Note: the PDK is modified. The flow below ran on ASAP7 with modified .lib files, in which the cells' delays, pin capacitances and power were randomly rescaled. The results are therefore not those of the original ASAP7. The other PDK files (.lef, .gds, wire RC) are unchanged.

$ cat config.mk
export PLATFORM = asap7
export DESIGN_NAME = prog_down_counter
export DESIGN_NICKNAME = d
export VERILOG_FILES = /design/src/rtl/prog_down_counter.sv
export SDC_FILE = /design/constraint.sdc
export NUM_CORES = 1
export LEC_CHECK = 0
export BC_NLDM_LIB_FILES = /design/modified/asap7sc7p5t_AO_RVT_FF_nldm_211120.lib /design/modified/asap7sc7p5t_INVBUF_RVT_FF_nldm_220122.lib /design/modified/asap7sc7p5t_OA_RVT_FF_nldm_211120.lib /design/modified/asap7sc7p5t_SIMPLE_RVT_FF_nldm_211120.lib /design/modified/asap7sc7p5t_SEQ_RVT_FF_nldm_220123.lib
export BUFFER_PORTS_ARGS = -buffer_cell BUFx2_ASAP7_75t_R
export CAP_MARGIN = 10
export CORE_AREA = 1.2 1.2 5.3 5.5
export CORNER = BC
export DETAILED_ROUTE_END_ITERATION = 6
export DIE_AREA = 0 0 6.5 6.7
export GPL_TIMING_DRIVEN = 0
export PLACE_DENSITY_LB_ADDON = 0.05
export SLEW_MARGIN = 0
export SYNTH_ARGS = -nofsm -noshare
export SYNTH_HDL_FRONTEND = slang
export SYNTH_SLANG_ARGS = --single-unit
$ cat constraint.sdc
# times in ps, capacitances in fF
create_clock -name clk -period 180 [get_ports clk]
set_clock_uncertainty 10 [all_clocks]
set_input_delay 18 -clock clk [delete_from_list [all_inputs] [get_ports clk]]
set_output_delay 18 -clock clk [all_outputs]
set_load 0.5 [all_outputs]
$ cat src/rtl/prog_down_counter.sv
`default_nettype none
// ============================================================================
// Module      : prog_down_counter
// Description : Loadable N-bit down counter with one-shot / auto-reload modes
//               and a single-cycle registered terminal-count pulse.
// Revision    : 1.0 - initial release
// ============================================================================
module prog_down_counter #(
    parameter int WIDTH = 3
) (
    input  logic             clk,
    input  logic             reset,
    input  logic             load,
    input  logic [WIDTH-1:0] load_val,
    input  logic             en,
    input  logic             reload,
    output logic [WIDTH-1:0] q,
    output logic             tc,
    output logic             busy,
    output logic             done
);

    localparam logic [WIDTH-1:0] c_zero = '0;
    localparam logic [WIDTH-1:0] c_one  = {{(WIDTH-1){1'b0}}, 1'b1};

    typedef enum logic [1:0] {
        S_IDLE = 2'd0,
        S_RUN  = 2'd1,
        S_DONE = 2'd2
    } state_t;

    state_t           r_state;
    state_t           w_state_nxt;
    logic [WIDTH-1:0] r_q;
    logic [WIDTH-1:0] w_q_nxt;
    logic [WIDTH-1:0] r_reload_val;
    logic [WIDTH-1:0] w_reload_nxt;
    logic             r_tc;
    logic             w_tc_nxt;
    logic             r_busy;
    logic             r_done;

    always_ff @(posedge clk or negedge reset) begin
        if (!reset) begin
            r_state      <= S_IDLE;
            r_q          <= c_zero;
            r_reload_val <= c_zero;
            r_tc         <= 1'b0;
            r_busy       <= 1'b0;
            r_done       <= 1'b0;
        end else begin
            r_state      <= w_state_nxt;
            r_q          <= w_q_nxt;
            r_reload_val <= w_reload_nxt;
            r_tc         <= w_tc_nxt;
            r_busy       <= (w_state_nxt == S_RUN);
            r_done       <= (w_state_nxt == S_DONE);
        end
    end

    // Load outranks everything; otherwise only RUN with en high moves the count.
    always_comb begin
        w_state_nxt  = r_state;
        w_q_nxt      = r_q;
        w_reload_nxt = r_reload_val;
        w_tc_nxt     = 1'b0;
        if (load) begin
            w_q_nxt      = load_val;
            w_reload_nxt = load_val;
            w_state_nxt  = (load_val != c_zero) ? S_RUN : S_IDLE;
        end else begin
            unique case (r_state)
                S_RUN: begin
                    if (en) begin
                        if (r_q > c_one) begin
                            w_q_nxt = r_q - c_one;
                        end else if (r_q == c_one) begin
                            w_tc_nxt = 1'b1;
                            if (reload) begin
                                w_q_nxt = r_reload_val;
                            end else begin
                                w_q_nxt     = c_zero;
                                w_state_nxt = S_DONE;
                            end
                        end
                    end
                end
                S_IDLE, S_DONE: begin
                    w_state_nxt = r_state;
                end
                default: begin
                    w_state_nxt = S_IDLE;
                end
            endcase
        end
    end

    assign q    = r_q;
    assign tc   = r_tc;
    assign busy = r_busy;
    assign done = r_done;

endmodule
`default_nettype wire

$ cat asap7_excerpts/config.mk
# Excerpt of asap7/config.mk
# The design's config.mk overrides what is set with ?=.
export DONT_USE_CELLS          = *x1p*_ASAP7* *xp*_ASAP7*
export DONT_USE_CELLS          += SDF* ICG*
export MIN_ROUTING_LAYER       ?= M2
export MIN_CLK_ROUTING_LAYER   ?= M4
export MAX_ROUTING_LAYER       ?= M7
$ cat asap7_excerpts/tech.lef
# Excerpt of asap7/lef/asap7_tech_1x_201209.lef
LAYER M1
  TYPE ROUTING ;
  DIRECTION VERTICAL ;
  PITCH 0.036 ;
  WIDTH 0.018 ;
END M1
LAYER M2
  TYPE ROUTING ;
  DIRECTION HORIZONTAL ;
  WIDTH 0.018 ;
  PITCH 0.045 0.036 ;
END M2
LAYER M3
  TYPE ROUTING ;
  DIRECTION VERTICAL ;
  PITCH 0.036 ;
  WIDTH 0.018 ;
END M3
LAYER M4
  TYPE ROUTING ;
  DIRECTION HORIZONTAL ;
  PITCH 0.048 ;
  WIDTH 0.024 ;
END M4
LAYER M5
  TYPE ROUTING ;
  DIRECTION VERTICAL ;
  PITCH 0.048 ;
  WIDTH 0.024 ;
END M5
LAYER M6
  TYPE ROUTING ;
  DIRECTION HORIZONTAL ;
  PITCH 0.064 ;
  WIDTH 0.032 ;
END M6
LAYER M7
  TYPE ROUTING ;
  DIRECTION VERTICAL ;
  PITCH 0.064 ;
  WIDTH 0.032 ;
  TYPE ROUTING ;
  DIRECTION VERTICAL ;
END M7
# Excerpt of asap7/lef/asap7sc7p5t_28_R_1x_220121a.lef
SITE asap7sc7p5t
  CLASS CORE ;
  SIZE 0.054 BY 0.270 ;
END asap7sc7p5t
$ cat asap7_excerpts/setRC.tcl
# Excerpt of asap7/setRC.tcl
# kohm/um and fF/um, for estimates until the routed wires are extracted.
set_layer_rc -layer M2 -resistance 4.62311E-02 -capacitance 1.84542E-01
set_layer_rc -layer M3 -resistance 3.63251E-02 -capacitance 1.53955E-01
set_layer_rc -layer M4 -resistance 2.03083E-02 -capacitance 1.89434E-01
set_layer_rc -layer M5 -resistance 1.93005E-02 -capacitance 1.71593E-01
set_layer_rc -layer M6 -resistance 1.18619E-02 -capacitance 1.76146E-01
set_layer_rc -layer M7 -resistance 1.25311E-02 -capacitance 1.47030E-01
set_wire_rc -signal -resistance 3.23151E-02 -capacitance 1.73323E-01
set_wire_rc -clock -resistance 5.13971E-02 -capacitance 1.44549E-01
$ cat asap7_excerpts/modified/cells.lib
/* modified .lib (not the original values) */
/* An excerpt, not the whole library; the values are the modified ones that the flow read. It holds,
   for a selection of cell families, the type with the most total area after synthesis (run 1). Some
   cells of the worst setup path after synthesis (run 1) are included. Delay tables are given for
   some arcs of that path, cut to the rows and columns near its slews and loads. Where several
   tables fit an arc's edges, the slowest sets its delay; tables that set no delay on this path are
   left out. The other tables are samples, cut to their first index points. All files have the units
   and conditions of the first. Other cells, attributes and tables are omitted. */
/* /design/modified/asap7sc7p5t_AO_RVT_FF_nldm_211120.lib (modified) */
library (asap7sc7p5t_AO_RVT_FF_nldm_211120) {
  delay_model : table_lookup;
  capacitive_load_unit (1,ff);
  leakage_power_unit : "1pW";
  time_unit : "1ps";
  voltage_unit : "1V";
  nom_voltage : 0.77;
  lu_table_template (delay_template_7x7_x1) {
    variable_1 : input_net_transition;
    variable_2 : total_output_net_capacitance;
  }
  cell (AO21x1_ASAP7_75t_R) {
    area : 0.08748;
    leakage_power () {
      value : 54.13;
    }
    pin (Y) {
      direction : output;
      function : "(A1 * A2) + (B)";
      timing () {
        related_pin : "A1";
        timing_sense : positive_unate;
        timing_type : combinational;
        cell_rise (delay_template_7x7_x1) {
          index_1 ("5, 10");
          index_2 ("0.72, 1.44");
          values ( \
            "15.1358, 17.928", \
            "16.2135, 19.0103" \
          );
        }
      }
    }
    pin (A1) {
      direction : input;
      capacitance : 0.626208;
    }
    pin (A2) {
      direction : input;
      capacitance : 0.640515;
    }
    pin (B) {
      direction : input;
      capacitance : 0.640808;
    }
  }
}
/* /design/modified/asap7sc7p5t_INVBUF_RVT_FF_nldm_220122.lib (modified) */
library (asap7sc7p5t_INVBUF_RVT_FF_nldm_211120) {
  lu_table_template (delay_template_7x7_x1) {
    variable_1 : input_net_transition;
    variable_2 : total_output_net_capacitance;
  }
  power_lut_template (power_template_7x7_x1) {
    variable_1 : input_transition_time;
    variable_2 : total_output_net_capacitance;
  }
  cell (BUFx6f_ASAP7_75t_R) {
    area : 0.1458;
    leakage_power () {
      value : 182.651;
    }
    pin (Y) {
      direction : output;
      function : "A";
      timing () {
        related_pin : "A";
        timing_sense : positive_unate;
        timing_type : combinational;
        cell_rise (delay_template_7x7_x1) {
          index_1 ("5, 10");
          index_2 ("2.88, 5.76");
          values ( \
            "12.074, 13.9086", \
            "13.7756, 15.6009" \
          );
        }
      }
      internal_power () {
        related_pin : "A";
        rise_power (power_template_7x7_x1) {
          index_1 ("5, 10, 20");
          index_2 ("2.88, 5.76");
          values ( \
            "0.377141, 0.392551", \
            "0.367922, 0.382453", \
            "0.363887, 0.374425" \
          );
        }
      }
    }
    pin (A) {
      direction : input;
      capacitance : 1.09319;
    }
  }
  cell (INVx1_ASAP7_75t_R) {
    area : 0.04374;
    leakage_power () {
      value : 24.7883;
    }
    pin (Y) {
      direction : output;
      function : "!A";
    }
    pin (A) {
      direction : input;
      capacitance : 0.485438;
    }
  }
  cell (INVx5_ASAP7_75t_R) {
    area : 0.10206;
    pin (Y) {
      direction : output;
      function : "!A";
      timing () {
        related_pin : "A";
        timing_sense : negative_unate;
        timing_type : combinational;
        cell_fall (delay_template_7x7_x1) {
          index_1 ("20, 40");
          index_2 ("2.88, 5.76, 11.52");
          values ( \
            "7.32296, 10.0118, 14.146", \
            "9.10268, 12.7054, 18.2216" \
          );
        }
      }
    }
    pin (A) {
      direction : input;
      capacitance : 2.29218;
    }
  }
}
/* /design/modified/asap7sc7p5t_OA_RVT_FF_nldm_211120.lib (modified) */
library (asap7sc7p5t_OA_RVT_FF_nldm_211120) {
  lu_table_template (delay_template_7x7_x1) {
    variable_1 : input_net_transition;
    variable_2 : total_output_net_capacitance;
  }
  power_lut_template (power_template_7x7_x1) {
    variable_1 : input_transition_time;
    variable_2 : total_output_net_capacitance;
  }
  cell (OA211x2_ASAP7_75t_R) {
    area : 0.11664;
    pin (Y) {
      direction : output;
      function : "(A1 * B * C) + (A2 * B * C)";
      timing () {
        related_pin : "C";
        timing_sense : positive_unate;
        timing_type : combinational;
        when : "(A1 * A2 * B)";
        cell_fall (delay_template_7x7_x1) {
          index_1 ("5, 10, 20");
          index_2 ("1.44, 2.88");
          values ( \
            "28.2294, 31.25", \
            "29.8174, 32.8518", \
            "33.2294, 36.2689" \
          );
        }
      }
    }
    pin (A1) {
      direction : input;
      capacitance : 0.589871;
    }
    pin (A2) {
      direction : input;
      capacitance : 0.621757;
    }
    pin (B) {
      direction : input;
      capacitance : 0.476349;
    }
    pin (C) {
      direction : input;
      capacitance : 0.487514;
    }
  }
  cell (OA21x2_ASAP7_75t_R) {
    area : 0.10206;
    leakage_power () {
      value : 59.1965;
    }
    pin (Y) {
      direction : output;
      function : "(A1 * B) + (A2 * B)";
      internal_power () {
        related_pin : "B";
        when : "(!A1 * A2)";
        rise_power (power_template_7x7_x1) {
          index_1 ("5, 10");
          index_2 ("1.44, 2.88");
          values ( \
            "0.121605, 0.127233", \
            "0.118301, 0.123555" \
          );
        }
      }
    }
    pin (A1) {
      direction : input;
      capacitance : 0.674009;
    }
    pin (A2) {
      direction : input;
      capacitance : 0.706854;
    }
    pin (B) {
      direction : input;
      capacitance : 0.69359;
    }
  }
}
/* /design/modified/asap7sc7p5t_SIMPLE_RVT_FF_nldm_211120.lib (modified) */
library (asap7sc7p5t_SIMPLE_RVT_FF_nldm_250407) {
  lu_table_template (delay_template_7x7) {
    variable_1 : input_net_transition;
    variable_2 : total_output_net_capacitance;
  }
  cell (AND4x1_ASAP7_75t_R) {
    area : 0.10206;
    cell_leakage_power : 43.2028;
    leakage_power () {
      value : 43.2028;
    }
    pin (Y) {
      direction : output;
      function : "(A * B * C * D)";
      timing () {
        related_pin : "A";
        timing_sense : positive_unate;
        timing_type : combinational;
        cell_rise (delay_template_7x7) {
          index_1 ("5, 10");
          index_2 ("0.72, 1.44");
          values ( \
            "16.7502, 19.2892", \
            "17.7689, 20.3068" \
          );
        }
      }
    }
    pin (A) {
      direction : input;
      capacitance : 0.552376;
    }
    pin (B) {
      direction : input;
      capacitance : 0.515642;
    }
    pin (C) {
      direction : input;
      capacitance : 0.514173;
    }
    pin (D) {
      direction : input;
      capacitance : 0.529247;
    }
  }
  cell (NAND2x1_ASAP7_75t_R) {
    area : 0.08748;
    cell_leakage_power : 46.7346;
    leakage_power () {
      value : 46.7346;
    }
    pin (Y) {
      direction : output;
      function : "(!A) + (!B)";
      timing () {
        related_pin : "A";
        timing_sense : negative_unate;
        timing_type : combinational;
        cell_rise (delay_template_7x7) {
          index_1 ("5, 10");
          index_2 ("0.72, 1.44, 2.88");
          values ( \
            "5.66111, 7.12276, 9.96399", \
            "6.85761, 8.32799, 11.1886" \
          );
        }
      }
    }
    pin (A) {
      direction : input;
      capacitance : 1.04661;
    }
    pin (B) {
      direction : input;
      capacitance : 1.04813;
    }
  }
  cell (NOR2x1_ASAP7_75t_R) {
    area : 0.08748;
    cell_leakage_power : 30.2761;
    leakage_power () {
      value : 30.2761;
    }
    pin (Y) {
      direction : output;
      function : "(!A * !B)";
      timing () {
        related_pin : "A";
        timing_sense : negative_unate;
        timing_type : combinational;
        cell_rise (delay_template_7x7) {
          index_1 ("5, 10");
          index_2 ("0.72, 1.44");
          values ( \
            "7.2763, 9.30214", \
            "8.58328, 10.6738" \
          );
        }
      }
    }
    pin (A) {
      direction : input;
      capacitance : 0.893341;
    }
    pin (B) {
      direction : input;
      capacitance : 0.905436;
    }
  }
  cell (OR2x2_ASAP7_75t_R) {
    area : 0.08748;
    cell_leakage_power : 41.6516;
    leakage_power () {
      value : 41.6516;
    }
    pin (Y) {
      direction : output;
      function : "(A) + (B)";
    }
    pin (A) {
      direction : input;
      capacitance : 0.556895;
    }
    pin (B) {
      direction : input;
      capacitance : 0.554881;
    }
  }
  cell (OR3x1_ASAP7_75t_R) {
    area : 0.08748;
    pin (Y) {
      direction : output;
      function : "(A) + (B) + (C)";
      timing () {
        related_pin : "A";
        timing_sense : positive_unate;
        timing_type : combinational;
        cell_fall (delay_template_7x7) {
          index_1 ("5, 10");
          index_2 ("1.44, 2.88, 5.76");
          values ( \
            "20.5635, 24.8166, 32.2026", \
            "21.7854, 26.045, 33.4353" \
          );
        }
      }
    }
    pin (A) {
      direction : input;
      capacitance : 0.634084;
    }
    pin (B) {
      direction : input;
      capacitance : 0.594791;
    }
    pin (C) {
      direction : input;
      capacitance : 0.62688;
    }
  }
  cell (TIEHIx1_ASAP7_75t_R) {
    area : 0.04374;
    cell_leakage_power : 0.614041;
    leakage_power () {
      value : 0.614041;
    }
    pin (H) {
      direction : output;
      function : "1";
    }
  }
}
/* /design/modified/asap7sc7p5t_SEQ_RVT_FF_nldm_220123.lib (modified) */
library (asap7sc7p5t_SEQ_RVT_FF_nldm_220123) {
  lu_table_template (delay_template_7x7) {
    variable_1 : input_net_transition;
    variable_2 : total_output_net_capacitance;
  }
  power_lut_template (passive_power_template_7x1) {
    variable_1 : input_transition_time;
  }
  cell (DFFASRHQNx1_ASAP7_75t_R) {
    area : 0.37908;
    leakage_power () {
      value : 110.589;
    }
    pin (QN) {
      direction : output;
      function : "IQN";
      timing () {
        related_pin : "CLK";
        timing_sense : non_unate;
        timing_type : rising_edge;
        cell_rise (delay_template_7x7) {
          index_1 ("5, 10, 20");
          index_2 ("1.44, 2.88, 5.76");
          values ( \
            "28.3331, 32.4138, 39.1884", \
            "29.4007, 33.4834, 40.2566", \
            "31.2964, 35.3788, 42.1541" \
          );
        }
      }
    }
    pin (CLK) {
      direction : input;
      capacitance : 0.513215;
      internal_power () {
        when : "(!D * !RESETN * !SETN * !QN)";
        rise_power (passive_power_template_7x1) {
          index_1 ("5, 10, 20");
          values ( \
            "0.217425, 0.214279, 0.211232" \
          );
        }
      }
    }
    pin (D) {
      direction : input;
      capacitance : 0.635898;
    }
    pin (RESETN) {
      direction : input;
      capacitance : 0.818967;
    }
    pin (SETN) {
      direction : input;
      capacitance : 1.18775;
    }
    ff (IQN,IQNN) {
      clear : "!SETN";
      clocked_on : "CLK";
      next_state : "!D";
      preset : "!RESETN";
    }
  }
}
# results with the modified .lib
Cells and area after synthesis (run 1), for the excerpt's cell types.
Instances and area: DFFASRHQNx1 (count 9, area 3.412 µm²); OA21x2 (count 5, area 0.510 µm²); BUFx6f (count 3, area 0.437 µm²); NAND2x1 (count 4, area 0.350 µm²); AND4x1 (count 3, area 0.306 µm²); INVx1 (count 7, area 0.306 µm²); AO21x1 (count 3, area 0.262 µm²); OA211x2 (count 2, area 0.233 µm²); OR2x2 (count 2, area 0.175 µm²); OR3x1 (count 2, area 0.175 µm²); INVx5 (count 1, area 0.102 µm²); NOR2x1 (count 1, area 0.087 µm²); TIEHIx1 (count 1, area 0.044 µm²); other types (11) (count 15, area 1.560 µm²); total (count 58, area 7.961 µm²).

Cell delays on the worst setup path before layout (run 1). OpenSTA, ideal clock, no wires.

Path type: register to register. Launch clock arrival: 0.0 ps.

Arcs: DFFASRHQNx1 (timing arc CLK->QN, edges rise->rise, input slew 0.0 ps, fanout 5, load 4.99 fF, cell delay 36.3 ps); INVx5 (timing arc A->Y, edges rise->fall, input slew 27.6 ps, fanout 3, load 2.15 fF, cell delay 7.2 ps); OR3x1 (timing arc A->Y, edges fall->fall, input slew 8.8 ps, fanout 3, load 1.89 fF, cell delay 22.8 ps); OR5x1 (timing arc E->Y, edges fall->fall, input slew 14.3 ps, fanout 1, load 0.48 fF, cell delay 31.9 ps); OA211x2 (timing arc C->Y, edges fall->fall, input slew 10.0 ps, fanout 1, load 0.63 fF, cell delay 28.1 ps).

Data arrival time: 126.4 ps. Required time: 165.8 ps. Setup slack: 39.4 ps.

# results with the modified .lib
==> metrics, run 1 <==
total design power=0.000135 W; # fillers=95; Synth Warn #=1; final setup fails=0; Critical Path RT=197 ps; Post-DP HPWL=116 µm; Num CTS Buffers=3; relative slew slack=89.5%; clk sink count=9; row count=15; r2r startpoint=done$_DFF_PN0_; commonest non-fill, non-tap cells in the layout=BUFx2, DFFASRHQNx1, TIEHIx1, INVx1, OA21x2; Seq/Total Area, Yosys=42.9%; crit share post-route=82.7%; CP Cell Sequence=INVx5 -> OR3x1 -> OR5x1 -> OA211x2; M3 wire len=76 µm; I/O pins=14; final non-filler cell total=117; diodes inserted=0; syn avg cell area=0.137 µm²; core area=16.4 µm²; worst vdd ir=3160 µV; critical path capture point type=flip-flop; hold path start=load; Initial Utilization=48.5%; simple-gate area share of the yosys netlist=24.7%; Netlist Area Pre-Place=7.96 µm²; Max Cap Violations=0; first-pass GRT wire length=255 µm; vias in the first global route=619; IO buf count=12; Tot GR Track Use=4.66%; R2R Path End=q[2]$_DFFE_PN0P_; Vias=606; Routed M2 length=52 µm; Fin. Hold Viols=0; Max Buffers Root-to-Sink=2; FF+latch count, synth=9; CP arrival=166 ps; CP peak stage delay=41 ps; total negative slack=0 ps; final worst path period need=149 ps; drt total wl=151 µm; die width=6.50 µm; R2R Setup Slk=31 ps; dpl cells=108; Leak=3.20 nW; Placer Congestion=0.479; crit path max-delay cell type=DFFASRHQNx1; routed length on M4=15 µm; highest fanout seen on the critical path=5; H-tree lvl count=1; Post-Synthesis Cells=58; postcts setup bufs=0; Via density=5.18; worst hold endpoint=done$_DFF_PN0_; RSZ-0062 raised after global routing=no; drt drc=0; GR Overflow Total=0; most common cell after layout, fill and taps aside=BUFx2; DRT iter0 DRCs=11; Worst-path clk slew=15 ps; Slew Limit Fails=0; wire per inst=1.29 µm; Power Dens Cells=12,700 mW/mm²; Clk Latency, worst-skew pair=30 ps; die area=43.6 µm²; post-synthesis adder-cell area fraction=0%; Clock Tree Root=BUFx2; Nets=96; Area Overhead vs Synth=34.2%; ratio of cells with drive above 1 in the final layout=48.3%; fmax=6720 MHz; Worst Tran Pin Value=33.6 ps; Die Height=6.70 µm; outcome=completed; TritonRoute pass-1 iters=3; Crit Path Class=reg -> reg; TritonCTS clock tree=done; hold depth=3; startpoint type of the worst setup path=flip-flop; worst hold path class=in -> reg; largest net degree at the start of global routing=10; post-synthesis xor/xnor area fraction=0%; Compound-Gate Fraction of Synth Area=17.9%; largest family of logic cells by synthesized area=simple AND/OR/NAND/NOR gates; R2R cell count=4; Unique masters post-synth=24; antenna violation net count after detailed routing=0
==> Yosys cell counts, drive strengths merged <==
cell type / count / area [µm²]
INV: 12 / 0.671
DFFASRHQN: 9 / 3.41
AND4: 5 / 0.539
OA21: 5 / 0.510
NAND2: 4 / 0.350
AO21: 3 / 0.262
BUF: 3 / 0.437
AND2: 2 / 0.175
OA211: 2 / 0.233
OR2: 2 / 0.175
OR3: 2 / 0.175
AND3: 1 / 0.0875
AO221: 1 / 0.146
AO22: 1 / 0.131
NAND3: 1 / 0.160
NOR2: 1 / 0.0875
OA22: 1 / 0.146
OR4: 1 / 0.102
OR5: 1 / 0.117
TIEHI: 1 / 0.0437
==> metrics by stage <==
step,area (µm²),setup WS (ps),hold slack [ps],utilization [%]
floorplan,8.31,39.4,-3.83,-
global placement,10.1,34.6,18.7,61.3
detailed placement,10.1,34.1,18.6,61.3
CTS,10.7,31.4,2.96,65.2
global route,10.7,27.2,3.58,65.2
finish,10.7,31.1,3.25,65.2
==> cells by family after synthesis <==
logic type | Yosys count
buf+inv | 15
flops | 9
simple gates | 20
compound gates | 13
other cells | 1
==> critical path: cells and delay by family (launching register included) <==
kind / cells / cell delay [ps]
and+or+nand+nor: 2 / 58
DFF: 1 / 41
AOI/OAI and AO/OA: 1 / 28
buffers and inverters: 1 / 8
==> worst max path at each step <==
stage	start	endpoint	slack (ps)
2_1_floorplan	done$_DFF_PN0_	q[2]$_DFFE_PN0P_	39
3_3_place_gp	done$_DFF_PN0_	q[2]$_DFFE_PN0P_	35
3_5_place_dp	done$_DFF_PN0_	q[2]$_DFFE_PN0P_	34
4_1_cts	done$_DFF_PN0_	q[2]$_DFFE_PN0P_	31
5_1_grt	done$_DFF_PN0_	q[2]$_DFFE_PN0P_	27
6_report	done$_DFF_PN0_	q[2]$_DFFE_PN0P_	31
==> power by group <==
group,switching [W],internal [W]
registers,0.00000453,0.0000428
logic,0.0000263,0.0000213
clock network,0.0000262,0.0000141
total,0.0000570,0.0000783
==> per-layer routing <==
metal / vias to the layer above / track usage (%) / part of all wire [%]
M1: 244 / - / -
M2: 315 / 9.71 / 34
M3: 37 / 9.07 / 50
M4: 10 / 2.23 / 9.9
M5: 0 / 1.85 / 4.6
M6: 0 / 0 / 0
M7: - / 0 / 0
==> final cells by class <==
| type | count | area, µm² | area share, % |
|---|---|---|---|
| Clock buffer | 3 | 0.219 | 2.05 |
| Tap cell | 30 | 0.875 | 8.19 |
| Buffer | 3 | 0.437 | 4.09 |
| Multi-Input combinational cell | 33 | 3.40 | 31.8 |
| Timing Repair Buffer | 17 | 1.24 | 11.6 |
| Clock inverter | 1 | 0.0437 | 0.409 |
| Inverter | 12 | 0.671 | 6.28 |
| Tie cell | 9 | 0.394 | 3.68 |
| Sequential cell | 9 | 3.41 | 31.9 |
==> repair_timing <==
| action | CTS | global route |
|---|---|---|
| hold buffers | 5 | 0 |
| resized for setup | 0 | 0 |
| endpoints found under the hold margin | 15 | 0 |
==> registers in the layout, summed over array words and instances, names as in the netlist <==
name,count
done,1
tc,1
q,3
r_reload_val,3
r_state,1
No activity file was read; power rests on OpenSTA's default activity.
==> run 2: changes to the inputs <==
ABC_AREA = 1   (was not set)
CORE_AREA = not set   (was 1.2 1.2 5.3 5.5)
CORE_MARGIN = 1.2   (was not set)
CORE_UTILIZATION = 48   (was not set)
DIE_AREA = not set   (was 0 0 6.5 6.7)
clock period = 135 ps   (was 180 ps; I/O delays follow)
# results with the modified .lib
==> metrics, run 2 <==
outcome=completed (unchanged); worst vdd ir=4770 µV (was 3160 µV); Clk Latency, worst-skew pair=31 ps (was 30 ps); hold-fix buffers at CTS=8 (was 5); M3 wire len=76 µm (unchanged); hold path start=reload (was load); critical path launch point=q[0]$_DFFE_PN0P_ (was done$_DFF_PN0_); GR Overflow Total=0 (unchanged); drt total wl=162 µm (was 151 µm); core area=17.7 µm² (was 16.4 µm²); Clock Power Share=22.1% (was 29.8%); Leak=4.27 nW (was 3.20 nW); Primary FF master, synth=DFFASRHQNx1 (unchanged); antenna violation net count after detailed routing=0 (unchanged); Initial Utilization=54.1% (was 48.5%); total negative slack=0 ps (unchanged); DRT iter0 DRCs=13 (was 11); FF+latch count, synth=9 (unchanged); IO buf count=12 (unchanged); hold depth=4 (was 3); final worst path period need=129 ps; final setup fails=0 (unchanged); R2R Setup Slk=7 ps (was 31 ps); postcts setup bufs=0 (unchanged); cell internal pwr=0.000121 W (was 0.0000783 W); post-CTS sizing=0 (unchanged); Worst-path clk slew=15 ps (about the same); Synth Warn #=1 (unchanged); fmax=7770 MHz; Fin. Hold Viols=0 (unchanged); clk sink count=9 (unchanged); worst hold path class=in -> reg (unchanged); row count=15 (unchanged); top routing layer used=M5 (unchanged); startpoint type of the worst setup path=flip-flop (unchanged); TritonRoute pass-1 iters=2 (was 3); Placer Congestion=0.469 (was 0.479); die width=6.87 µm (was 6.50 µm); Post-Synthesis Cells=73 (was 58); Net Sw Frac=51.2% (was 42.1%); Critical Path RT=112 ps (was 197 ps); r2r startpoint=q[1]$_DFFE_PN0P_ (was done$_DFF_PN0_); area of the multi-input gates=4.90 µm² (was 3.40 µm²); wire per inst=1.20 µm (was 1.29 µm); Unique masters post-synth=20 (was 24); Post-synth ARST share=100% (unchanged); highest fanout seen on the critical path=5 (unchanged); P_sw=0.000127 W (was 0.0000570 W); Via density=4.89 (was 5.18); vias in the first global route=703 (was 619); Flop pwr share=28.5% (was 35.0%); RSZ-0062 raised after global routing=no (unchanged); Tot GR Track Use=4.74% (was 4.66%); Post-DP HPWL=127 µm (was 116 µm); top cell type's share of synthesized area=35.6% (was 42.9%); crit share post-route=95.3%; Clock Tree Root=BUFx2 (unchanged); Synth area leader=DFFASRHQNx1 (unchanged); Worst Tran Pin Value=33.1 ps (was 33.6 ps); H-tree lvl count=1 (unchanged); most common cell in the netlist=NAND2x1 (was DFFASRHQNx1); Final Cell Area=12.5 µm² (was 10.7 µm²); Synth area leaders=DFFASRHQNx1, NAND2x1, NAND3x1 (was DFFASRHQNx1, OA21x2, BUFx6f); drt drc=0 (unchanged); # fillers=104 (was 95); commonest non-fill, non-tap cells in the layout=BUFx2, NAND2x1, INVx1, DFFASRHQNx1, TIEHIx1 (was BUFx2, DFFASRHQNx1, TIEHIx1, INVx1, OA21x2); Num CTS Buffers=3 (unchanged); Storage cell area=3.41 µm² (unchanged); Crit Path Class=reg -> out (was reg -> reg); Nets=114 (was 96); syn avg cell area=0.131 µm² (was 0.137 µm²); placed instance area=11.7 µm² (was 10.1 µm²); largest net degree at the start of global routing=11 (was 10); first-pass GRT wire length=292 µm (was 255 µm); most common cell after layout, fill and taps aside=BUFx2 (unchanged); Max Cap Violations=0 (unchanged); Vias=660 (was 606); routed length on M4=12 µm (was 15 µm); TritonCTS clock tree=done (unchanged); CP arrival=105 ps (was 166 ps); Max Buffers Root-to-Sink=2 (unchanged); Area Overhead vs Synth=30.7% (was 34.2%); Routed M2 length=65 µm (was 52 µm); critical path capture point type=output pin (was flip-flop); diodes inserted=0 (unchanged); Comb power frac=49.4% (was 35.2%); R2R cell count=7 (was 4); ratio of cells with drive above 1 in the final layout=35.2% (was 48.3%); Die Height=6.87 µm (was 6.70 µm); Seq/Total Area, Yosys=35.6% (was 42.9%); synth cell count leaders=NAND2x1, INVx1, DFFASRHQNx1, NAND3x1, NOR2x1 (was DFFASRHQNx1, INVx1, OA21x2, NAND2x1); Power Dens Cells=19,700 mW/mm² (was 12,700 mW/mm²); Netlist Area Pre-Place=9.58 µm² (was 7.96 µm²); Slew Limit Fails=0 (unchanged); die area=47.2 µm² (was 43.6 µm²); worst hold endpoint=q[2]$_DFFE_PN0P_ (was done$_DFF_PN0_); relative slew slack=89.7% (was 89.5%); R2R Path End=q[2]$_DFFE_PN0P_ (unchanged); I/O pins=14 (unchanged)
## run 2: final cells by class
cell class                 instances  share of cell area (%)
multi-input combinational         46                    39.1
sequential                         9                    27.2
timing repair buffer              20                    11.6
inverter                          15                    6.98
tap                               30                    6.98
tie                                9                    3.14
buffer                             2                    2.79
clock buffer                       3                    1.75
clock inverter                     1                   0.349
## run 2: logic make-up after synthesis
| kind of cell | synth area share, % |
|---|---|
| AO/OA/AOI/OAI | 5.48 |
| XOR/XNOR | 1.67 |
| buffers and inverters | 12.8 |
| flip-flops | 35.6 |
| other | 0.457 |
| AND/OR/NAND/NOR | 44.0 |
## run 2: worst max-delay path: stages, from the launching register on
cell and delay (ps):
DFFASRHQNx1 27, BUFx3 18, INVx2 12, BUFx2 16
## run 2: worst max-delay path by stage
stage,endpoint,slack (ps)
2_1_floorplan,q[2]$_DFFE_PN0P_,18
3_3_place_gp,q[2]$_DFFE_PN0P_,10
3_5_place_dp,q[2]$_DFFE_PN0P_,10
4_1_cts,q[0],7
5_1_grt,q[0],2
6_report,q[0],6
## run 2: through the flow
step,instances,hold WS (ps),utilization [%],total power (W),setup slack (ps)
4_1_cts,135,0.785,70.7,0.000248,6.54
6_report,135,0.359,70.7,0.000247,6.31
2_1_floorplan,81,-8.33,-,0.000169,17.6
5_1_grt,135,0.551,70.7,0.000261,2.39
3_5_place_dp,123,14.1,65.9,0.000191,9.76
3_3_place_gp,123,14.2,65.9,0.000189,10.1
## run 2: power by group through the flow
stage               Sequential (W)  Clock (W)  Combinational (W)
floorplan                0.0000706          0          0.0000985
global placement         0.0000718          0           0.000118
detailed placement       0.0000720          0           0.000119
CTS                      0.0000707  0.0000536           0.000123
global route             0.0000716  0.0000585           0.000131
finish                   0.0000705  0.0000545           0.000122
## run 2: per-layer routing
metal	track usage (%)	up-vias
M7	0	-
M3	9.32	36
M5	2.28	0
M1	-	273
M2	9.92	340
M6	0	0
M4	1.63	11
